===== src/rtl/opcode_encoder.sv =====
// One-hot control request -> 8-bit opcode encoder with a small valid/ready FIFO.
// Optional macro OPCODE_ENCODER_PARITY_EN stores an odd-parity bit with each entry.
module opcode_encoder #(
  parameter int DEPTH     = 4,
  parameter int ERR_CNT_W = 8
) (
  input  logic                     clk,
  input  logic                     rst,
  input  logic                     in_valid,
  output logic                     in_ready,
  input  logic [26:0]              in_line,
  output logic                     out_valid,
  input  logic                     out_ready,
  output logic [7:0]               out_opcode,
  output logic                     out_parity,
  output logic [$clog2(DEPTH):0]   level,
  output logic                     err_pulse,
  output logic [ERR_CNT_W-1:0]     err_count
);

  localparam int PW = $clog2(DEPTH);
  localparam int LW = PW + 1;
`ifdef OPCODE_ENCODER_PARITY_EN
  localparam int EW = 9;
`else
  localparam int EW = 8;
`endif

  function automatic logic [7:0] map_line(input int idx);
    logic [7:0] code;
    code = 8'h00;
    if (idx >= 1 && idx <= 4)        code = 8'(8'h10 + idx - 1);
    else if (idx >= 5 && idx <= 14)  code = 8'((idx - 3) << 4);
    else if (idx == 15)              code = 8'hC0;
    else if (idx == 16)              code = 8'hC1;
    else if (idx == 17)              code = 8'hD0;
    else if (idx == 18)              code = 8'hE0;
    else if (idx >= 19 && idx <= 22) code = 8'(8'hF0 + idx - 19);
    return code;
  endfunction

  logic [7:0] line_code [23];

  generate
    for (genvar gi = 0; gi < 23; gi++) begin : g_map
      assign line_code[gi] = map_line(gi);
    end
  endgenerate

  logic [7:0]  enc_code;
  logic [4:0]  hot_cnt;
  logic        well_formed;

  // OR of per-line codes is exact only when a single line is hot, which is
  // the only case that gets enqueued.
  always_comb begin
    enc_code = 8'h00;
    hot_cnt  = 5'd0;
    for (int i = 0; i < 23; i++) begin
      if (in_line[i]) begin
        enc_code = enc_code | line_code[i];
        hot_cnt  = hot_cnt + 5'd1;
      end
    end
    well_formed = (hot_cnt == 5'd1) && (in_line[26:23] == 4'b0000);
  end

  logic [PW-1:0]        wr_ptr_q, wr_ptr_d;
  logic [PW-1:0]        rd_ptr_q, rd_ptr_d;
  logic [LW-1:0]        level_q, level_d;
  logic [ERR_CNT_W-1:0] err_count_q, err_count_d;
  logic                 err_pulse_q, err_pulse_d;
  logic [EW-1:0]        mem_q [DEPTH];
  logic [EW-1:0]        entry_d;
  logic [EW-1:0]        head;
  logic                 accept, push, pop, bad;

  assign in_ready  = (level_q != LW'(DEPTH));
  assign out_valid = (level_q != '0);
  assign accept    = in_valid & in_ready;
  assign push      = accept & well_formed;
  assign bad       = accept & ~well_formed;
  assign pop       = out_valid & out_ready;

`ifdef OPCODE_ENCODER_PARITY_EN
  assign entry_d = {~^enc_code, enc_code};
`else
  assign entry_d = enc_code;
`endif

  always_comb begin
    wr_ptr_d    = push ? wr_ptr_q + 1'b1 : wr_ptr_q;
    rd_ptr_d    = pop  ? rd_ptr_q + 1'b1 : rd_ptr_q;
    level_d     = level_q;
    if (push && !pop)      level_d = level_q + 1'b1;
    else if (!push && pop) level_d = level_q - 1'b1;
    err_pulse_d = bad;
    err_count_d = err_count_q;
    if (bad && (err_count_q != '1)) err_count_d = err_count_q + 1'b1;
  end

  always_ff @(posedge clk) begin
    if (rst) begin
      wr_ptr_q    <= '0;
      rd_ptr_q    <= '0;
      level_q     <= '0;
      err_count_q <= '0;
      err_pulse_q <= 1'b0;
    end else begin
      wr_ptr_q    <= wr_ptr_d;
      rd_ptr_q    <= rd_ptr_d;
      level_q     <= level_d;
      err_count_q <= err_count_d;
      err_pulse_q <= err_pulse_d;
    end
  end

  // Storage needs no reset: stale entries are unreachable once pointers clear.
  always_ff @(posedge clk) begin
    if (push && !rst) mem_q[wr_ptr_q] <= entry_d;
  end

  assign head       = mem_q[rd_ptr_q];
  assign out_opcode = out_valid ? head[7:0] : 8'h00;
`ifdef OPCODE_ENCODER_PARITY_EN
  assign out_parity = out_valid ? head[EW-1] : 1'b0;
`else
  assign out_parity = 1'b0;
`endif
  assign level      = level_q;
  assign err_pulse  = err_pulse_q;
  assign err_count  = err_count_q;

endmodule


===== config.mk =====
export PLATFORM = asap7
export DESIGN_NAME = opcode_encoder
export DESIGN_NICKNAME = d
export VERILOG_FILES = /design/src/rtl/opcode_encoder.sv
export SDC_FILE = /design/constraint.sdc
export NUM_CORES = 1
export LEC_CHECK = 0
export ABC_AREA = 1
export BUFFER_PORTS_ARGS = -buffer_cell BUFx2_ASAP7_75t_R
export CORE_ASPECT_RATIO = 2
export CORE_MARGIN = 2
export CORE_UTILIZATION = 54
export CORNER = WC
export CTS_CLUSTER_DIAMETER = 8
export DETAILED_ROUTE_END_ITERATION = 8
export PLACE_DENSITY = 0.82
export RECOVER_POWER = 25
export SETUP_SLACK_MARGIN = 20.0
export SYNTH_ARGS = -nofsm -noshare
export SYNTH_HDL_FRONTEND = slang
export SYNTH_SLANG_ARGS = --single-unit

===== constraint.sdc =====
# times in ps, capacitances in fF
create_clock -name clk -period 1810 [get_ports clk]
set_input_delay 271.5 -clock clk [delete_from_list [all_inputs] [get_ports clk]]
set_output_delay 271.5 -clock clk [all_outputs]
set_load 2 [all_outputs]

**After elaboration in Yosys (flattened, before gate mapping)**

Memories as Yosys holds them, arrays and structs flattened. A register that Yosys moved wholly into a read port is not among the register bits.
Index checks and enable logic that the tools add are counted.

- Register bits after elaboration: 16
- Latch bits: 0
- RAM bits: 32
- Bits in read-only memories: 0
- Bits of input ports: 31
- Output and inout port bits: 23
- Memories kept: 1

- $add $sub $neg: 27
- Multiply operators: 0
- Div/mod/pow operators: 0
- Magnitude comparators: 0
- Eq/ne operators: 3
- Shift operators: 0
- Muxes and demuxes: 52
- Bitwise operators: 5
- Reduce and logical (&&, ||, !) cells: 11

Memory list:

| memory | words | width | read ports | clocked after memory_dff | wr ports | line | source |
|---|---|---|---|---|---|---|---|
| mem_q | 4 | 8 | 1 | 1 | 1 | 73 | `logic [EW-1:0] mem_q [DEPTH];` |

Operator list:

| cell | number |
|---|---|
| $mux W5 | 26 |
| $add A5 B1 Y5 const B | 22 |
| $mux W8 | 13 |
| $mux W7 | 4 |
| $mux W6 | 2 |
| $add A8 B1 Y8 const B | 1 |
| $ne A8 B8 Y1 const B | 1 |
| $mux W3 | 2 |
| $eq A5 B1 Y1 const B | 1 |
| $logic_and A1 B1 Y1 | 5 |
| $add A2 B1 Y2 const B | 2 |
| $and A1 B1 Y1 | 4 |
| $logic_not A4 Y1 | 1 |
| $mux W2 | 2 |
| $add A3 B1 Y3 const B | 1 |
| $logic_not A1 Y1 | 3 |
| $mux W1 | 3 |
| $ne A3 B3 Y1 const B | 1 |
| $reduce_bool A3 Y1 | 1 |
| $sub A3 B1 Y3 const B | 1 |
| $reduce_bool A2 Y1 | 1 |
| $not A1 Y1 | 1 |

**Longest topological paths before layout**

- Depth in word-level cells: 52
- Mapped depth: 42
- Mapped depth without buffers: 40

**Worst setup path after synthesis**

No wires, ideal clock.

- Kind: in2reg
- Start point: input port in_line[0]
- End point: register err_count_q[1] (netlist: err_count[1])
- Setup time: 29.2 ps
- Data arrival time: 1840.3 ps
- Required time: 1780.8 ps
- Path slack: -59.4 ps
- Stages: 38
- Path through: BUFx4f -> NOR2x2 -> INVx2 -> AOI21x1 -> NOR3x1 -> OAI21x1 -> NAND3x1 -> AOI21x1 -> NOR3x2 -> NOR3x1 -> OAI21x1 -> NAND2x1 -> NOR2x2 -> OAI21x1 -> AO21x1 -> NAND2x1 -> FAx1 -> XOR2x2 -> [... 2 more ...] -> FAx1 -> XOR2x2 -> NAND2x1 -> AO21x1 -> OR3x1 -> FAx1 -> OR5x1 -> OR3x1 -> AOI211x1 -> OAI21x1 -> AOI21x1 -> AND2x2 -> NAND3x2 -> NAND2x2 -> AOI21x1 -> BUFx6f -> AO21x2 -> NOR2x2

- Word-level cells in the longest chain between the ends: 50

RTL lines:

| item | line | source |
|---|---|---|
| start, declared | 11 | `input logic [26:0] in_line,` |
| $mux W1 (*) | 60 | `if (in_line[i]) begin` |
| $add A5 B1 Y5 | 62 | `hot_cnt = hot_cnt + 5'd1;` |
| $mux W5 (*) | 60 |  |
| $add A5 B1 Y5 | 62 |  |
| $mux W5 (*) | 60 |  |
| $add A5 B1 Y5 | 62 |  |
| $mux W5 (*) | 60 |  |
| $add A5 B1 Y5 | 62 |  |
| [... 34 more ...] | -- |  |
| $mux W5 (*) | 60 |  |
| $add A5 B1 Y5 | 62 |  |
| $mux W5 (*) | 60 |  |
| $eq A5 B1 Y1 (*) | 65 | `well_formed = (hot_cnt == 5'd1) && (in_line[26:23] == 4'b0000);` |
| $logic_and A1 B1 Y1 (*) | 65 |  |
| $not A1 Y1 (*) | 82 | `assign bad = accept & ~well_formed;` |
| $and A1 B1 Y1 (*) | 82 |  |
| $logic_and A1 B1 Y1 (*) | 99 | `if (bad && (err_count_q != '1)) err_count_d = err_count_q + 1'b1;` |
| end signal, assigned | 113 | `err_count_q <= err_count_d;` |
| end, declared | 71 | `logic [ERR_CNT_W-1:0] err_count_q, err_count_d;` |

Mark *: on every way between the ends. The rest lies on a longest branch, timed or not.
A chain may end at the register's enable or synchronous reset.

**Worst setup path after layout**

- Start point: input port in_line[1]
- End point: memory mem_q[0][5]

- Word-level cells in the longest chain between the ends: 49

RTL lines:

| item | line | source |
|---|---|---|
| $mux W5 (*) | 60 |  |
| $add A5 B1 Y5 | 62 |  |
| $mux W5 (*) | 60 |  |
| $add A5 B1 Y5 | 62 |  |
| $mux W5 (*) | 60 |  |
| $add A5 B1 Y5 | 62 |  |
| $mux W5 (*) | 60 |  |
| $add A5 B1 Y5 | 62 |  |
| [... 33 more ...] | -- |  |
| $add A5 B1 Y5 | 62 |  |
| $mux W5 (*) | 60 |  |
| $eq A5 B1 Y1 (*) | 65 |  |
| $logic_and A1 B1 Y1 (*) | 65 |  |
| $and A1 B1 Y1 (*) | 81 | `assign push = accept & well_formed;` |
| $logic_and A1 B1 Y1 (*) | 120 | `if (push && !rst) mem_q[wr_ptr_q] <= entry_d;` |
| $mux W1 (*) | 120 |  |
| $mux W1 (not written as such) (*) | 120 |  |
| end, declared | 73 |  |

Marked as above.

==> run summary <==
CTS tree: built
All-Layer GR Usage: 0.0626
Highest-delay cell along the critical path: FAx1
Combinational share of power: 0.685
CP most frequent cell: OAI21x1
Residual DRC: 0
Vias in the first global route: 4,415
Cell Area, Synth: 63.0 µm²
Unique masters post-synth: 35
Sw Ratio: 0.466
Total power: 0.145 mW
GR Util M4: 0.0131
Slew @ Worst Pin: 145 ps
Count of input and output buffers: 50
Lkg Pwr: 840 nW
Cells after Synth: 531
Via count: 4,655
I/O pins: 54
Vias per cell: 6.25
Max Fclk: 577 MHz
Fill cells: 591
Final nets: 668
Register area share after synthesis: 0.194
CTS Buffer Depth: 2
Synth area leaders: DFFHQNx1 19%, OAI21x1 13%, AOI21x1 11%
Final WL: 1160 µm
Design area: 74.8 µm²
Gp weighted congestion: 0.553
Final period utilization: 0.957
Share of post-route cells with drive strength above 1: 0.327
Setup crit start kind: input port
Iter 0 DRT Violations: 65
Synth top cells by count: 69 x OAI21x1, 67 x INVx1, 61 x AOI21x1, 51 x AO21x1, 47 x NAND2x1
Drt pass-1 iters: 3
NetSw: 0.0675 mW
Crit path max-delay family: simple AND/OR/NAND/NOR gates
Slew Viols, Final: 0
Non-filler cells, final: 745
Detail Route Antenna Nets: 0
Remaining global-route overflow: 0
Layout Utilization: 0.654
Syn Area/Cell: 0.119 µm²
Placed cells: 723
Core Region: 114 µm²
Post-Place Cell Area: 72.0 µm²
Maximum vdd drop: 641 µV
Unrepaired setup endpoints after global routing: false
First-pass GRT wire length: 1930 µm
MaxCap Viol Count: 0
Part of the power in registers: 0.218
Final setup margin: 77.6 ps
M2 usage: 0.126
CTS clock-pin slew for the worst setup and hold paths: 35 ps
Sink Count: 42
Worst hold margin: 79.3 ps
Buffer and inverter count on the worst path: 5
Min-delay src: err_count[7]
Synth area leader: DFFHQNx1
Status: complete, no violations
DP Wirelength: 1030 µm
Pre-CTS setup slack: -51.5 ps
Hold Fails Final Rpt: 0
Worst EP arrival: 1808 ps
Setup crit start: in_line[1]
Cell with the most instances after synthesis: OAI21x1
Final min period: 1732 ps
Post-synth top area share: 0.194
Total area of sequential cells: 12.2 µm²
Data required, critical path: 1886 ps
Max FO, Critical Path: 8
Die Height: 19.3 µm
WL/cell: 1.56 µm
Max incr delay on CP: 96 ps
H-tree depth: 2
Critical path class: in2reg
PwrDens: 1940 nW/µm²
Clk pwr share: 0.098
Warnings, synthesis: 1
Setup TNS: 0 ps
Syn-to-layout area delta: 18.6%
Top FF cell, synth: DFFHQNx1
Pin count of the biggest net entering global routing: 15
GRT M3 Usage: 0.144
Internal Dissipation: 0.0765 mW
N_diodes: 0
Final Skew: 4.56 ps
Initial Utilization: 0.552
Die extent in x: 11.6 µm
Worst-skew pair later-pin latency: 81 ps
Multi-input combinational cell area: 46.4 µm²
#FFs+latches synth: 42
Setup violations, final: 0
HP Class: reg2reg
Clock Tree Root: BUFx4
Most Used Layer, Global Route: M3
Slew margin rel.: 0.546
Worst setup EP type: flip-flop
Row Count: 56
Die area: 224 µm²
Num CTS Buffers: 5
Asr flop ratio synth: 0
Worst r2r src: level[0]
-- logic make-up after synthesis --
| group | Yosys count | share of synthesized area |
|---|---|---|
| compound gates | 191 | 0.330 |
| simple gates | 185 | 0.334 |
| buf+inv | 88 | 0.0772 |
| flops | 42 | 0.194 |
| xor+xnor | 19 | 0.0483 |
| fa+ha+maj | 5 | 0.0150 |
| other cells | 1 | 0.000694 |
-- power groups by stage --
| stage | logic (mW) | registers, mW | clock network [mW] |
|---|---|---|---|
| after floorplan | 0.0821 | 0.0313 | 0 |
| after global placement | 0.0965 | 0.0323 | 0 |
| after detailed placement | 0.0979 | 0.0324 | 0 |
| after CTS | 0.0980 | 0.0315 | 0.0143 |
| after global routing | 0.105 | 0.0317 | 0.0149 |
| final | 0.0991 | 0.0315 | 0.0142 |
-- final timing paths --
kind | endpoint | slack, ps | depth (start not counted)
max | mem_q[0][5] | 78 | 38
max reg2reg | level[2] | 1312 | 8
min reg2reg | err_count[7] | 79 | 1
min | err_count[7] | 79 | 1
-- flip-flops by register name (all words and copies together), names as in the netlist, named ones only --
register   flops
err_count      8
err_pulse      1
level          3
mem_q         24
rd_ptr_q       2
wr_ptr_q       2
-- area by class of cell --
type                       instances  area share
tie                                3     0.00176
clock buffer                       7      0.0123
inverter                          73      0.0449
multi-input combinational        401       0.621
sequential                        42       0.164
tap                              112      0.0437
timing repair buffer             107       0.112
-- worst reg2reg max path, delay by kind of cell (launching register included) --
family	cells	stage delay, ps
buffers and inverters	1	72
DFF	1	109
AOI/OAI and AO/OA	1	45
and+or+nand+nor	6	257
-- layout by cell type, fill, tap and decap left out, types with 4 or more instances in the layout --
master    count
AND4x1        5
NOR3x1        7
AOI21x1      62
INVx2        11
NOR2x2        7
BUFx2        98
OR2x2         4
AND3x1        9
XOR2x2       16
AND5x1        4
AO21x1       51
OAI21x1      69
INVx1        62
NAND2x1      45
FAx1          4
BUFx6f        5
OR3x1        10
NAND2x2      17
DFFHQNx1     42
NAND3x1      13
BUFx4         5
OA21x2        6
AND2x2       14
NAND3x2       8
NOR2x1       35
-- repair_timing --
item,4_1_cts,5_1_grt
setup endpoints to repair,0,37
endpoints found under the hold margin,0,0
gates resized for setup,0,17
setup buffers,0,14
hold buffers,0,0
-- per-layer routing --
metal	vias to the layer above	wire (µm)
M4	32	70
M3	184	644
M5	0	30
M1	1959	-
M2	2480	414
M6	0	0
M7	-	0
Power figures use the tool's default switching activity.
